The PDK used here is ASAP7 with modified .lib files: the timing, capacitance and power values were changed, while the .lef, .gds and wire RC files are unchanged. All results below are for the modified .lib, and differ from what the original PDK gives.

**src/rtl/rrf_alloc.sv**
```systemverilog
// rtl/rrf_alloc.sv - rename register file with in-order tag allocator; optional RRF_WB_BYPASS_EN forwards same-cycle writeback
module rrf_alloc #(
  parameter int RRF_SEL  = 6,
  parameter int RRF_NUM  = 64,
  parameter int DATA_LEN = 32
) (
  input  logic                clk_i,
  input  logic                reset_i,
  input  logic                alloc_req_i,
  output logic                alloc_ready_o,
  output logic [RRF_SEL-1:0]  alloc_rrftag_o,
  input  logic                wb_en_i,
  input  logic [RRF_SEL-1:0]  wb_rrftag_i,
  input  logic [DATA_LEN-1:0] wb_data_i,
  input  logic [RRF_SEL-1:0]  rs1_rrftag_i,
  input  logic [RRF_SEL-1:0]  rs2_rrftag_i,
  output logic [DATA_LEN-1:0] rs1_rrf_data_o,
  output logic [DATA_LEN-1:0] rs2_rrf_data_o,
  output logic                rs1_rrf_valid_o,
  output logic                rs2_rrf_valid_o,
  output logic                com_valid_o,
  input  logic                com_en_i,
  output logic [RRF_SEL-1:0]  com_rrftag_o,
  output logic [DATA_LEN-1:0] com_data_o,
  output logic [RRF_SEL:0]    free_num_o
);

  localparam logic [RRF_SEL:0]   FULL_CNT = (RRF_SEL+1)'(RRF_NUM);
  localparam logic [RRF_SEL-1:0] PTR_ONE  = {{(RRF_SEL-1){1'b0}}, 1'b1};
  localparam logic [RRF_SEL:0]   CNT_ONE  = {{RRF_SEL{1'b0}}, 1'b1};

  logic [RRF_SEL-1:0]  alloc_ptr_q, alloc_ptr_d;
  logic [RRF_SEL-1:0]  com_ptr_q, com_ptr_d;
  logic [RRF_SEL:0]    free_num_q, free_num_d;
  logic [RRF_NUM-1:0]  alloc_q, alloc_d;
  logic [RRF_NUM-1:0]  valid_q, valid_d;
  logic [DATA_LEN-1:0] data_q [RRF_NUM];

  logic alloc_fire;
  logic wb_accept;
  logic com_fire;
  logic rs1_hit, rs2_hit, com_hit;

  assign alloc_ready_o  = (free_num_q != '0);
  assign alloc_fire     = alloc_req_i & alloc_ready_o;
  // The entry being allocated this cycle still has alloc=0, so a writeback to it drops here.
  assign wb_accept      = wb_en_i & alloc_q[wb_rrftag_i];

`ifdef RRF_WB_BYPASS_EN
  assign rs1_hit = wb_accept & (wb_rrftag_i == rs1_rrftag_i);
  assign rs2_hit = wb_accept & (wb_rrftag_i == rs2_rrftag_i);
  assign com_hit = wb_accept & (wb_rrftag_i == com_ptr_q);
`else
  assign rs1_hit = 1'b0;
  assign rs2_hit = 1'b0;
  assign com_hit = 1'b0;
`endif

  assign rs1_rrf_data_o  = rs1_hit ? wb_data_i : data_q[rs1_rrftag_i];
  assign rs2_rrf_data_o  = rs2_hit ? wb_data_i : data_q[rs2_rrftag_i];
  assign rs1_rrf_valid_o = rs1_hit | valid_q[rs1_rrftag_i];
  assign rs2_rrf_valid_o = rs2_hit | valid_q[rs2_rrftag_i];

  // Empty buffer has alloc_ptr==com_ptr too, so the count disambiguates it from full.
  assign com_valid_o    = (free_num_q != FULL_CNT) & alloc_q[com_ptr_q]
                        & (valid_q[com_ptr_q] | com_hit);
  assign com_fire       = com_en_i & com_valid_o;
  assign com_rrftag_o   = com_ptr_q;
  assign com_data_o     = com_hit ? wb_data_i : data_q[com_ptr_q];
  assign alloc_rrftag_o = alloc_ptr_q;
  assign free_num_o     = free_num_q;

  // Next-state: writeback marks valid, commit retires the head, allocation claims the tail.
  always_comb begin
    alloc_d     = alloc_q;
    valid_d     = valid_q;
    alloc_ptr_d = alloc_ptr_q;
    com_ptr_d   = com_ptr_q;
    free_num_d  = free_num_q;
    if (wb_accept) begin
      valid_d[wb_rrftag_i] = 1'b1;
    end
    if (com_fire) begin
      alloc_d[com_ptr_q] = 1'b0;
      valid_d[com_ptr_q] = 1'b0;
      com_ptr_d          = com_ptr_q + PTR_ONE;
    end
    if (alloc_fire) begin
      alloc_d[alloc_ptr_q] = 1'b1;
      valid_d[alloc_ptr_q] = 1'b0;
      alloc_ptr_d          = alloc_ptr_q + PTR_ONE;
    end
    if (alloc_fire && !com_fire) begin
      free_num_d = free_num_q - CNT_ONE;
    end else if (com_fire && !alloc_fire) begin
      free_num_d = free_num_q + CNT_ONE;
    end
  end

  // Control state registers with synchronous reset discarding all in-flight entries.
  always_ff @(posedge clk_i) begin
    if (reset_i) begin
      alloc_ptr_q <= '0;
      com_ptr_q   <= '0;
      free_num_q  <= FULL_CNT;
      alloc_q     <= '0;
      valid_q     <= '0;
    end else begin
      alloc_ptr_q <= alloc_ptr_d;
      com_ptr_q   <= com_ptr_d;
      free_num_q  <= free_num_d;
      alloc_q     <= alloc_d;
      valid_q     <= valid_d;
    end
  end

  // Data array is never reset; only the valid bits say whether a word is meaningful.
  always_ff @(posedge clk_i) begin
    if (wb_accept) begin
      data_q[wb_rrftag_i] <= wb_data_i;
    end
  end

endmodule
```
**config.mk**
```make
export PLATFORM = asap7
export DESIGN_NAME = rrf_alloc
export DESIGN_NICKNAME = d
export VERILOG_FILES = /design/src/rtl/rrf_alloc.sv
export SDC_FILE = /design/constraint.sdc
export NUM_CORES = 2
export LEC_CHECK = 0
export BC_NLDM_LIB_FILES = /design/modified/asap7sc7p5t_AO_RVT_FF_nldm_211120.lib /design/modified/asap7sc7p5t_INVBUF_RVT_FF_nldm_220122.lib /design/modified/asap7sc7p5t_OA_RVT_FF_nldm_211120.lib /design/modified/asap7sc7p5t_SIMPLE_RVT_FF_nldm_211120.lib /design/modified/asap7sc7p5t_SEQ_RVT_FF_nldm_220123.lib
export BUFFER_PORTS_ARGS = -buffer_cell BUFx4_ASAP7_75t_R
export CAP_MARGIN = 20
export CORE_MARGIN = 0.5
export CORE_UTILIZATION = 55
export CORNER = BC
export CTS_BUF_LIST = BUFx4_ASAP7_75t_R BUFx8_ASAP7_75t_R
export DETAILED_ROUTE_END_ITERATION = 10
export PLACE_DENSITY = 0.84
export SYNTH_ARGS = -nofsm -noshare
export SYNTH_HDL_FRONTEND = slang
export SYNTH_SLANG_ARGS = --single-unit
```
**constraint.sdc**
```tcl
# times in ps, capacitances in fF
create_clock -name clk_i -period 455 [get_ports clk_i]
set_clock_uncertainty 20 [all_clocks]
set_input_delay 22.75 -clock clk_i [delete_from_list [all_inputs] [get_ports clk_i]]
set_output_delay 22.75 -clock clk_i [all_outputs]
set_load 2 [all_outputs]
```
**asap7_excerpts/config.mk**
```make
# From asap7/config.mk (excerpt)
# A value set with ?= is a default, which the design's own settings replace.
export DONT_USE_CELLS          = *x1p*_ASAP7* *xp*_ASAP7*
export DONT_USE_CELLS          += SDF* ICG*
export MIN_ROUTING_LAYER       ?= M2
export MIN_CLK_ROUTING_LAYER   ?= M4
export MAX_ROUTING_LAYER       ?= M7
```
**asap7_excerpts/tech.lef**
```lef
# From asap7/lef/asap7_tech_1x_201209.lef (excerpt)
LAYER M1
  TYPE ROUTING ;
  DIRECTION VERTICAL ;
  PITCH 0.036 ;
  WIDTH 0.018 ;
END M1
LAYER M2
  TYPE ROUTING ;
  DIRECTION HORIZONTAL ;
  WIDTH 0.018 ;
  PITCH 0.045 0.036 ;
END M2
LAYER M3
  TYPE ROUTING ;
  DIRECTION VERTICAL ;
  PITCH 0.036 ;
  WIDTH 0.018 ;
END M3
LAYER M4
  TYPE ROUTING ;
  DIRECTION HORIZONTAL ;
  PITCH 0.048 ;
  WIDTH 0.024 ;
END M4
LAYER M5
  TYPE ROUTING ;
  DIRECTION VERTICAL ;
  PITCH 0.048 ;
  WIDTH 0.024 ;
END M5
LAYER M6
  TYPE ROUTING ;
  DIRECTION HORIZONTAL ;
  PITCH 0.064 ;
  WIDTH 0.032 ;
END M6
LAYER M7
  TYPE ROUTING ;
  DIRECTION VERTICAL ;
  PITCH 0.064 ;
  WIDTH 0.032 ;
  TYPE ROUTING ;
  DIRECTION VERTICAL ;
END M7
# From asap7/lef/asap7sc7p5t_28_R_1x_220121a.lef (excerpt)
SITE asap7sc7p5t
  CLASS CORE ;
  SIZE 0.054 BY 0.270 ;
END asap7sc7p5t
```
**asap7_excerpts/setRC.tcl**
```tcl
# From asap7/setRC.tcl (excerpt)
# Resistance in kohm and capacitance in fF, per um of wire. Final timing uses extracted values instead.
set_layer_rc -layer M2 -resistance 4.62311E-02 -capacitance 1.84542E-01
set_layer_rc -layer M3 -resistance 3.63251E-02 -capacitance 1.53955E-01
set_layer_rc -layer M4 -resistance 2.03083E-02 -capacitance 1.89434E-01
set_layer_rc -layer M5 -resistance 1.93005E-02 -capacitance 1.71593E-01
set_layer_rc -layer M6 -resistance 1.18619E-02 -capacitance 1.76146E-01
set_layer_rc -layer M7 -resistance 1.25311E-02 -capacitance 1.47030E-01
set_wire_rc -signal -resistance 3.23151E-02 -capacitance 1.73323E-01
set_wire_rc -clock -resistance 5.13971E-02 -capacitance 1.44549E-01
```
**asap7_excerpts/modified/cells.lib**
```liberty
/* modified .lib (not the original values) */
/* An excerpt, not the whole library; the values are the modified ones that the flow read. Cells:
   for some kinds of gate, the type with the most instances after synthesis. Some cells of the worst
   setup path after layout are included. Some of that path's arcs have their delay table, with only
   the index points near the path's slews and loads. Where several tables fit an arc's edges, the
   slowest sets its delay; tables that set no delay on this path are left out. Further tables are
   examples, with their first few index points only. Units and nominal conditions, the same in each
   file, are given once. Other cells, attributes and tables are omitted. */
/* /design/modified/asap7sc7p5t_AO_RVT_FF_nldm_211120.lib (modified) */
library (asap7sc7p5t_AO_RVT_FF_nldm_211120) {
  delay_model : table_lookup;
  capacitive_load_unit (1,ff);
  leakage_power_unit : "1pW";
  time_unit : "1ps";
  voltage_unit : "1V";
  nom_voltage : 0.77;
  lu_table_template (delay_template_7x7_x1) {
    variable_1 : input_net_transition;
    variable_2 : total_output_net_capacitance;
  }
  power_lut_template (power_template_7x7_x1) {
    variable_1 : input_transition_time;
    variable_2 : total_output_net_capacitance;
  }
  cell (AO21x1_ASAP7_75t_R) {
    area : 0.08748;
    leakage_power () {
      value : 127.123;
    }
    pin (Y) {
      direction : output;
      function : "(A1 * A2) + (B)";
      timing () {
        related_pin : "B";
        timing_sense : positive_unate;
        timing_type : combinational;
        when : "(!A1 * A2)";
        cell_fall (delay_template_7x7_x1) {
          index_1 ("5, 10");
          index_2 ("0.72, 1.44");
          values ( \
            "16.1848, 18.5424", \
            "17.3888, 19.7482" \
          );
        }
      }
      internal_power () {
        related_pin : "B";
        when : "(!A1 * !A2)";
        rise_power (power_template_7x7_x1) {
          index_1 ("5, 10, 20");
          index_2 ("0.72, 1.44");
          values ( \
            "0.146984, 0.153899", \
            "0.139927, 0.145617", \
            "0.135794, 0.140952" \
          );
        }
      }
    }
    pin (A1) {
      direction : input;
      capacitance : 0.514607;
    }
    pin (A2) {
      direction : input;
      capacitance : 0.526364;
    }
    pin (B) {
      direction : input;
      capacitance : 0.526604;
    }
  }
}
/* /design/modified/asap7sc7p5t_INVBUF_RVT_FF_nldm_220122.lib (modified) */
library (asap7sc7p5t_INVBUF_RVT_FF_nldm_211120) {
  lu_table_template (delay_template_7x7_x1) {
    variable_1 : input_net_transition;
    variable_2 : total_output_net_capacitance;
  }
  cell (BUFx2_ASAP7_75t_R) {
    area : 0.0729;
    leakage_power () {
      value : 242.67;
    }
    pin (Y) {
      direction : output;
      function : "A";
    }
    pin (A) {
      direction : input;
      capacitance : 0.432782;
    }
  }
  cell (BUFx4_ASAP7_75t_R) {
    area : 0.10206;
    pin (Y) {
      direction : output;
      function : "A";
      timing () {
        related_pin : "A";
        timing_sense : positive_unate;
        timing_type : combinational;
        cell_rise (delay_template_7x7_x1) {
          index_1 ("40, 80");
          index_2 ("2.88, 5.76");
          values ( \
            "21.1191, 23.1618", \
            "26.4292, 28.586" \
          );
        }
      }
    }
    pin (A) {
      direction : input;
      capacitance : 0.436474;
    }
  }
  cell (INVx1_ASAP7_75t_R) {
    area : 0.04374;
    leakage_power () {
      value : 44.6842;
    }
    pin (Y) {
      direction : output;
      function : "!A";
    }
    pin (A) {
      direction : input;
      capacitance : 0.526461;
    }
  }
  cell (INVx3_ASAP7_75t_R) {
    area : 0.0729;
    pin (Y) {
      direction : output;
      function : "!A";
      timing () {
        related_pin : "A";
        timing_sense : negative_unate;
        timing_type : combinational;
        cell_fall (delay_template_7x7_x1) {
          index_1 ("40, 80");
          index_2 ("11.52, 23.04, 46.08");
          values ( \
            "14.7668, 21.8829, 33.8293", \
            "19.1402, 28.5046, 42.7216" \
          );
        }
      }
    }
    pin (A) {
      direction : input;
      capacitance : 1.50878;
    }
  }
}
/* /design/modified/asap7sc7p5t_OA_RVT_FF_nldm_211120.lib (modified) */
library (asap7sc7p5t_OA_RVT_FF_nldm_211120) {
  lu_table_template (delay_template_7x7_x1) {
    variable_1 : input_net_transition;
    variable_2 : total_output_net_capacitance;
  }
  power_lut_template (power_template_7x7_x1) {
    variable_1 : input_transition_time;
    variable_2 : total_output_net_capacitance;
  }
  cell (OA211x2_ASAP7_75t_R) {
    area : 0.11664;
    leakage_power () {
      value : 197.766;
    }
    pin (Y) {
      direction : output;
      function : "(A1 * B * C) + (A2 * B * C)";
      internal_power () {
        related_pin : "C";
        when : "(!A1 * A2 * B)";
        rise_power (power_template_7x7_x1) {
          index_1 ("5, 10, 20");
          index_2 ("1.44, 2.88");
          values ( \
            "0.191078, 0.196073", \
            "0.189306, 0.194132", \
            "0.187107, 0.191184" \
          );
        }
      }
    }
    pin (A1) {
      direction : input;
      capacitance : 0.562813;
    }
    pin (A2) {
      direction : input;
      capacitance : 0.593236;
    }
    pin (B) {
      direction : input;
      capacitance : 0.454498;
    }
    pin (C) {
      direction : input;
      capacitance : 0.465151;
    }
  }
  cell (OA21x2_ASAP7_75t_R) {
    area : 0.10206;
    pin (Y) {
      direction : output;
      function : "(A1 * B) + (A2 * B)";
      timing () {
        related_pin : "B";
        timing_sense : positive_unate;
        timing_type : combinational;
        when : "(A1 * !A2)";
        cell_rise (delay_template_7x7_x1) {
          index_1 ("10, 20, 40");
          index_2 ("5.76, 11.52");
          values ( \
            "24.3077, 32.3501", \
            "26.1184, 34.1605", \
            "29.0606, 37.1877" \
          );
        }
      }
    }
    pin (A1) {
      direction : input;
      capacitance : 0.643091;
    }
    pin (A2) {
      direction : input;
      capacitance : 0.67443;
    }
    pin (B) {
      direction : input;
      capacitance : 0.661774;
    }
  }
}
/* /design/modified/asap7sc7p5t_SIMPLE_RVT_FF_nldm_211120.lib (modified) */
library (asap7sc7p5t_SIMPLE_RVT_FF_nldm_250407) {
  lu_table_template (delay_template_7x7) {
    variable_1 : input_net_transition;
    variable_2 : total_output_net_capacitance;
  }
  cell (AND2x2_ASAP7_75t_R) {
    area : 0.08748;
    cell_leakage_power : 156.276;
    leakage_power () {
      value : 156.276;
    }
    pin (Y) {
      direction : output;
      function : "(A * B)";
    }
    pin (A) {
      direction : input;
      capacitance : 0.458077;
    }
    pin (B) {
      direction : input;
      capacitance : 0.467379;
    }
  }
  cell (AND3x1_ASAP7_75t_R) {
    area : 0.08748;
    pin (Y) {
      direction : output;
      function : "(A * B * C)";
      timing () {
        related_pin : "B";
        timing_sense : positive_unate;
        timing_type : combinational;
        cell_fall (delay_template_7x7) {
          index_1 ("5, 10");
          index_2 ("0.72, 1.44");
          values ( \
            "11.1708, 13.1518", \
            "12.8695, 14.8552" \
          );
        }
      }
    }
    pin (A) {
      direction : input;
      capacitance : 0.529191;
    }
    pin (B) {
      direction : input;
      capacitance : 0.496082;
    }
    pin (C) {
      direction : input;
      capacitance : 0.522788;
    }
  }
  cell (FAx1_ASAP7_75t_R) {
    area : 0.20412;
    cell_leakage_power : 238.505;
    leakage_power () {
      value : 238.505;
    }
    pin (CON) {
      direction : output;
      function : "(!A * !B) + (!A * !CI) + (!B * !CI)";
      timing () {
        related_pin : "A";
        timing_sense : negative_unate;
        timing_type : combinational;
        cell_rise (delay_template_7x7) {
          index_1 ("5, 10");
          index_2 ("0.72, 1.44, 2.88");
          values ( \
            "13.4843, 17.113, 24.2906", \
            "14.7844, 18.4253, 25.6242" \
          );
        }
      }
    }
    pin (SN) {
      direction : output;
      function : "(A * B * !CI) + (A * !B * CI) + (!A * B * CI) + (!A * !B * !CI)";
    }
    pin (A) {
      direction : input;
      capacitance : 1.92068;
    }
    pin (B) {
      direction : input;
      capacitance : 2.10746;
    }
    pin (CI) {
      direction : input;
      capacitance : 1.55221;
    }
  }
  cell (NAND2x1_ASAP7_75t_R) {
    area : 0.08748;
    cell_leakage_power : 178.906;
    leakage_power () {
      value : 178.906;
    }
    pin (Y) {
      direction : output;
      function : "(!A) + (!B)";
      timing () {
        related_pin : "A";
        timing_sense : negative_unate;
        timing_type : combinational;
        cell_rise (delay_template_7x7) {
          index_1 ("5, 10, 20");
          index_2 ("0.72, 1.44, 2.88");
          values ( \
            "8.91818, 11.2208, 15.6967", \
            "10.8031, 13.1194, 17.6258", \
            "14.1384, 16.8945, 21.5786" \
          );
        }
      }
    }
    pin (A) {
      direction : input;
      capacitance : 1.11135;
    }
    pin (B) {
      direction : input;
      capacitance : 1.11297;
    }
  }
  cell (NOR2x1_ASAP7_75t_R) {
    area : 0.08748;
    cell_leakage_power : 72.4792;
    leakage_power () {
      value : 72.4792;
    }
    pin (Y) {
      direction : output;
      function : "(!A * !B)";
      timing () {
        related_pin : "A";
        timing_sense : negative_unate;
        timing_type : combinational;
        cell_rise (delay_template_7x7) {
          index_1 ("5, 10");
          index_2 ("0.72, 1.44");
          values ( \
            "5.56019, 7.10824", \
            "6.55892, 8.15638" \
          );
        }
      }
    }
    pin (A) {
      direction : input;
      capacitance : 0.893341;
    }
    pin (B) {
      direction : input;
      capacitance : 0.905436;
    }
  }
  cell (OR3x1_ASAP7_75t_R) {
    area : 0.08748;
    cell_leakage_power : 184.929;
    leakage_power () {
      value : 184.929;
    }
    pin (Y) {
      direction : output;
      function : "(A) + (B) + (C)";
      timing () {
        related_pin : "C";
        timing_sense : positive_unate;
        timing_type : combinational;
        cell_fall (delay_template_7x7) {
          index_1 ("10, 20, 40");
          index_2 ("0.72, 1.44");
          values ( \
            "21.2515, 23.8946", \
            "23.0053, 25.6362", \
            "25.6329, 28.3506" \
          );
        }
      }
    }
    pin (A) {
      direction : input;
      capacitance : 0.581789;
    }
    pin (B) {
      direction : input;
      capacitance : 0.545736;
    }
    pin (C) {
      direction : input;
      capacitance : 0.575179;
    }
  }
  cell (XNOR2x2_ASAP7_75t_R) {
    area : 0.16038;
    cell_leakage_power : 293.293;
    leakage_power () {
      value : 293.293;
    }
    pin (Y) {
      direction : output;
      function : "(A * B) + (!A * !B)";
      timing () {
        related_pin : "A";
        timing_sense : non_unate;
        timing_type : combinational;
        cell_rise (delay_template_7x7) {
          index_1 ("5, 10");
          index_2 ("1.44, 2.88, 5.76");
          values ( \
            "22.8088, 25.303, 29.7809", \
            "24.0798, 26.5799, 31.0532" \
          );
        }
      }
    }
    pin (A) {
      direction : input;
      capacitance : 1.0606;
    }
    pin (B) {
      direction : input;
      capacitance : 0.994053;
    }
  }
}
/* /design/modified/asap7sc7p5t_SEQ_RVT_FF_nldm_220123.lib (modified) */
library (asap7sc7p5t_SEQ_RVT_FF_nldm_220123) {
  lu_table_template (delay_template_7x7) {
    variable_1 : input_net_transition;
    variable_2 : total_output_net_capacitance;
  }
  power_lut_template (passive_power_template_7x1) {
    variable_1 : input_transition_time;
  }
  cell (DFFHQNx1_ASAP7_75t_R) {
    area : 0.2916;
    leakage_power () {
      value : 217.005;
    }
    pin (QN) {
      direction : output;
      function : "IQN";
    }
    pin (CLK) {
      direction : input;
      capacitance : 0.375847;
      internal_power () {
        when : "(!D * !QN)";
        fall_power (passive_power_template_7x1) {
          index_1 ("5, 10");
          values ( \
            "0.649645, 0.644401" \
          );
        }
      }
    }
    pin (D) {
      direction : input;
      capacitance : 0.447372;
    }
    ff (IQN,IQNN) {
      clocked_on : "CLK";
      next_state : "!D";
    }
  }
  cell (DFFHQNx3_ASAP7_75t_R) {
    area : 0.32076;
    pin (QN) {
      direction : output;
      function : "IQN";
      timing () {
        related_pin : "CLK";
        timing_sense : non_unate;
        timing_type : rising_edge;
        cell_rise (delay_template_7x7) {
          index_1 ("5, 10, 20");
          index_2 ("11.52, 23.04, 46.08");
          values ( \
            "38.0583, 46.1869, 60.2037", \
            "39.0367, 47.1564, 61.2074", \
            "40.6737, 48.8122, 62.8205" \
          );
        }
      }
    }
    pin (CLK) {
      direction : input;
      capacitance : 0.375965;
    }
    pin (D) {
      direction : input;
      capacitance : 0.447582;
    }
    ff (IQN,IQNN) {
      clocked_on : "CLK";
      next_state : "!D";
    }
  }
}
```
(results with the modified .lib)
Use of the excerpt's cells after synthesis.
Cells by type: AO21x1 (count 5324, total area 465.744 um^2); DFFHQNx1 (count 2201, total area 641.812 um^2); BUFx2 (count 2198, total area 160.234 um^2); AND2x2 (count 2083, total area 182.221 um^2); NAND2x1 (count 1813, total area 158.601 um^2); OA211x2 (count 1662, total area 193.856 um^2); NOR2x1 (count 1240, total area 108.475 um^2); INVx1 (count 998, total area 43.653 um^2); OA21x2 (count 867, total area 88.486 um^2); AND3x1 (count 728, total area 63.685 um^2); OR3x1 (count 541, total area 47.327 um^2); XNOR2x2 (count 5, total area 0.802 um^2); FAx1 (count 1, total area 0.204 um^2); BUFx4 (count 1, total area 0.102 um^2); other types (31) (count 795, total area 91.854 um^2); all cells (count 20457, total area 2247.055 um^2).

Cell delays on the worst setup path of the routed design. Extracted parasitics: loads include the wires, and delays are computed at the effective capacitance, not at the whole load.

Kind: register -> output. Clock arrival at the launching flip-flop: 79.8 ps.

Arc by arc: DFFHQNx3 (timing arc CLK->QN, edge in and out rise->rise, wire delay to the input 0.0 ps, input transition 7.6 ps, load 31.94 fF, cell delay 45.8 ps); INVx3 (timing arc A->Y, edge in and out rise->fall, wire delay to the input 8.5 ps, input transition 60.8 ps, load 44.86 fF, cell delay 30.2 ps); BUFx6f (timing arc A->Y, edge in and out fall->fall, wire delay to the input 17.0 ps, input transition 83.0 ps, load 38.15 fF, cell delay 24.4 ps); AO21x1 (timing arc A1->Y, edge in and out fall->fall, wire delay to the input 31.9 ps, input transition 102.4 ps, load 0.65 fF, cell delay 33.6 ps); AO21x1 (timing arc B->Y, edge in and out fall->fall, wire delay to the input 0.1 ps, input transition 9.6 ps, load 0.65 fF, cell delay 17.0 ps); OA211x2 (timing arc B->Y, edge in and out fall->fall, wire delay to the input 0.1 ps, input transition 9.4 ps, load 1.34 fF, cell delay 27.0 ps); OR3x1 (timing arc C->Y, edge in and out fall->fall, wire delay to the input 0.2 ps, input transition 12.7 ps, load 0.93 fF, cell delay 22.4 ps); AND3x1 (timing arc B->Y, edge in and out fall->fall, wire delay to the input 0.1 ps, input transition 9.9 ps, load 0.65 fF, cell delay 12.6 ps); INVx1 (timing arc A->Y, edge in and out fall->rise, wire delay to the input 0.0 ps, input transition 7.6 ps, load 3.15 fF, cell delay 8.0 ps); OA21x2 (timing arc B->Y, edge in and out rise->rise, wire delay to the input 1.2 ps, input transition 15.3 ps, load 9.63 fF, cell delay 27.8 ps); BUFx4 (timing arc A->Y, edge in and out rise->rise, wire delay to the input 7.1 ps, input transition 42.7 ps, load 2.91 fF, cell delay 21.4 ps).

Arrival: 416.8 ps. Data required time: 412.2 ps. Setup slack: -4.6 ps.

(results with the modified .lib)
==> run_results.csv <==
group,metric,value,unit
floorplan,die_w,64.92,um
power_and_ir_drop,ir_drop,3.808,mV
layout,num_antenna_cells,0,
layout,layout_common_cells,"AO21x1, DFFHQNx1, AND2x2",
status,violations,"negative setup slack",
status,status,"finished, violations left",
drt,drtAntennaViolNets,0,
job,drv_cap,0,
yosys,ys_ff_latch,2201,
placed_design,portBuffers,173,
clocking,htree_num_levels,5,
sta,fin_ws,-4.582,ps
floorplan,die_area,4214,um2
drt,routed-via-count,203900,
power_and_ir_drop,power,17.36,mW
yosys,syn_inst,20460,
critical_path,slowest_stage,"DFFHQNx3",
critical_path,crit_fanout,40,
global_routing,grt_overflow_total,0,
sta,totalNegativeSetupSlack,-4.582,ps
critical_path,path_class,"flop to output port",
clocking,clockBufferDepth,4,
clocking,cts_root_buffer,"BUFx8",
clocking,clock_sinks,2201,
critical_path,critPathTopFamily,"compound AO/OA/AOI/OAI gates",
critical_path,path_buf_inv,4,
global_routing,grt_pass1_wl,113.5,mm
sta,post-route-period-util,101.0,%
clocking,numCtsBuffers,298,
global_routing,grt_pass1_vias,169300,
global_routing,track_usage,22.64,%
layout,seqCellArea,641.9,um2
yosys,synth_comb_area_leader,"compound AO/OA/AOI/OAI gates",
floorplan,die_h,64.92,um
layout,nFillCells,20570,
placed_design,placed_cells,19970,
sta,max_freq,2176,MHz
floorplan,floorplan.initialDensity,55.25,%
power_and_ir_drop,p_leak,3140,nW
critical_path,slowest_delay,46,ps
placed_design,dp_hpwl,53.31,mm
yosys,synth-xor-area-share,0.05126,%
drt,wl_per_cell,4.040,um
yosys,yosys.area_share.simple,26.09,%
yosys,synth_top_area_share,28.56,%
sta,slew_violations,0,
sta,min_period,459.6,ps
drt,vias_per_cell,9.854,
drt,drtIter0Drc,6653,
layout,final_nets,19820,
yosys,synth.area.top_cells,"DFFHQNx1, AO21x1, OA211x2",
clocking,cts_tree,"done",
layout,multiInputGateArea,1400,um2
sta,finalHoldViolCount,0,
sta,fin_hold_ws,6.412,ps
sta,tightest_slew,250.6,ps
critical_path,cp-start-kind,"flop",
drt,drt_first_pass_iters,6,
global_routing,grt_start_max_net_pins,86,
yosys,ys_seq_area_share,28.56,%
critical_path,crit_path_end_kind,"output port",
yosys,synth.distinct_cells,45,
critical_path,rr_startpoint,"com_rrftag_o[0]$_SDFFE_PP0P_",
floorplan,coreArea,4067,um2
sta,relSlewSlack,21.68,%
clocking,worstSkewPairLatency,81,ps
drt,routed_wl,83.62,mm
yosys,synthAdderAreaFrac,0.009084,%
yosys,yosysTopAreaCell,"DFFHQNx1",
power_and_ir_drop,power_density,7530,nW/um2
min_path,hold_class,"flop to flop",
drt,drc,0,
sta,rsz0062_at_grt,"no",
yosys,syn_avg_cell_area,0.1098,um2
sta,finalSetupViolations,1,
min_path,hold_start,"data_q[11][3]$_DFFE_PP_",
critical_path,crit_arrival,417,ps
yosys,ys_warn_count,1,
placed_design,place_congestion,0.6634,
clocking,clk_pin_slew,8,ps
yosys,syn-num-nets,20510,
floorplan,row_count,236,
layout,final_common_cell,"AO21x1",
layout,syn_to_final_growth,2.615,%
floorplan,pin_count,174,
layout,drive_gt1_share,33.37,%
layout,stdcell_count,20700,
critical_path,critPathMostFrequentCell,"AO21x1",
yosys,synth-compound-area-share,36.11,%
critical_path,crit_chain,"INVx3 > BUFx6f > AO21x1 > AO21x1 > OA211x2 > OR3x1 > AND3x1 > INVx1 > OA21x2 > BUFx4",
yosys,synth_area,2247,um2
critical_path,cp.required,412,ps
-- flip-flops by register name (all words and copies together) (netlist names), named ones only --
name	flops
valid_q	64
com_rrftag_o	6
data_q	2048
alloc_q	64
alloc_rrftag_o	6
free_num_o	7
-- report_power, final --
group | internal (mW) | leakage (nW) | switching, mW | total (mW)
logic | 2.27 | 2520 | 1.77 | 4.05
registers | 7.28 | 439 | 0.579 | 7.86
clock network | 2.98 | 178 | 2.48 | 5.46
-- repair_timing --
| item | 4_1_cts | 5_1_grt |
|---|---|---|
| pin swaps | 0 | 1 |
| endpoints found under the hold margin | 2062 | 0 |
| resized for setup | 1 | 0 |
| hold buffers | 203 | 0 |
| setup endpoints to repair | 6 | 5 |
| setup buffers | 1 | 7 |
-- worst register-to-register path: cells and delay by family, from the launching register on --
kind | cells | stage delay, ps
AOI/OAI and AO/OA | 5 | 139
buffers and inverters | 2 | 68
DFF | 1 | 23
and+or+nand+nor | 4 | 142
-- area by class of cell --
| type | instances | area share [%] |
|---|---|---|
| timing repair buffer | 1228 | 5.252 |
| clock buffer | 448 | 3.143 |
| clock inverter | 72 | 0.2599 |
| tap | 710 | 0.8979 |
| inverter | 998 | 1.908 |
| multi-input combinational | 15040 | 60.70 |
| sequential | 2201 | 27.84 |
-- routing by layer --
| metal | vias to the layer above | global-route usage [%] | wire [um] | share of wire, % |
|---|---|---|---|---|
| M1 | 68620 | - | - | - |
| M2 | 104000 | 45.01 | 19710 | 24 |
| M3 | 26600 | 41.57 | 35610 | 43 |
| M4 | 4237 | 15.49 | 21430 | 26 |
| M5 | 372 | 9.718 | 6175 | 7.4 |
| M6 | 83 | 0.2815 | 393 | 0.47 |
| M7 | - | 0.5796 | 291 | 0.35 |
-- cells in the mapped netlist (all sizes together) --
cell type,count
AO21,5325
BUF,2219
DFFHQN,2201
AND2,2086
NAND2,1814
OA211,1662
NOR2,1240
INV,998
OA21,867
AND3,729
OR3,541
OR2,234
OAI21,172
AOI21,159
AO221,70
AOI211,40
AND4,23
AOI22,15
OR4,10
OAI22,7
XNOR2,7
AO32,6
AO33,6
OR5,6
NAND3,4
OA33,4
AO222,3
AOI221,2
OA31,2
AO211,1
AO22,1
FA,1
OA222,1
OA22,1
-- worst paths after layout --
path | end | slack, ps | cells past startpoint
hold reg to reg | data_q[11][3]$_DFFE_PP_ | 6 | 1
hold / removal | data_q[11][3]$_DFFE_PP_ | 6 | 1
setup / recovery | com_data_o[20] | -5 | 10
setup reg to reg | alloc_q[16]$_SDFF_PP0_ | 53 | 11
-- logic make-up (layout without fill, tap and decap cells) --
logic type	Yosys count	count (layout)
AO/OA/AOI/OAI	8344	8344
buffers and inverters	3217	2746
AND/OR/NAND/NOR	6687	6687
XOR/XNOR	7	7
adder cells (fa/ha/maj)	1	1
flip-flops	2201	2201
-- through the flow --
stage | area (um2) | setup WS (ps) | utilization, %
after floorplan | 2247 | 82.49 | -
final | 2306 | -4.582 | 56.69
after global routing | 2306 | 0.6255 | 56.69
after CTS | 2305 | 3.871 | 56.68
after detailed placement | 2212 | 65.07 | 54.38
after global placement | 2212 | 65.36 | 54.38
Note: power is estimated with default switching activity, not from simulation.
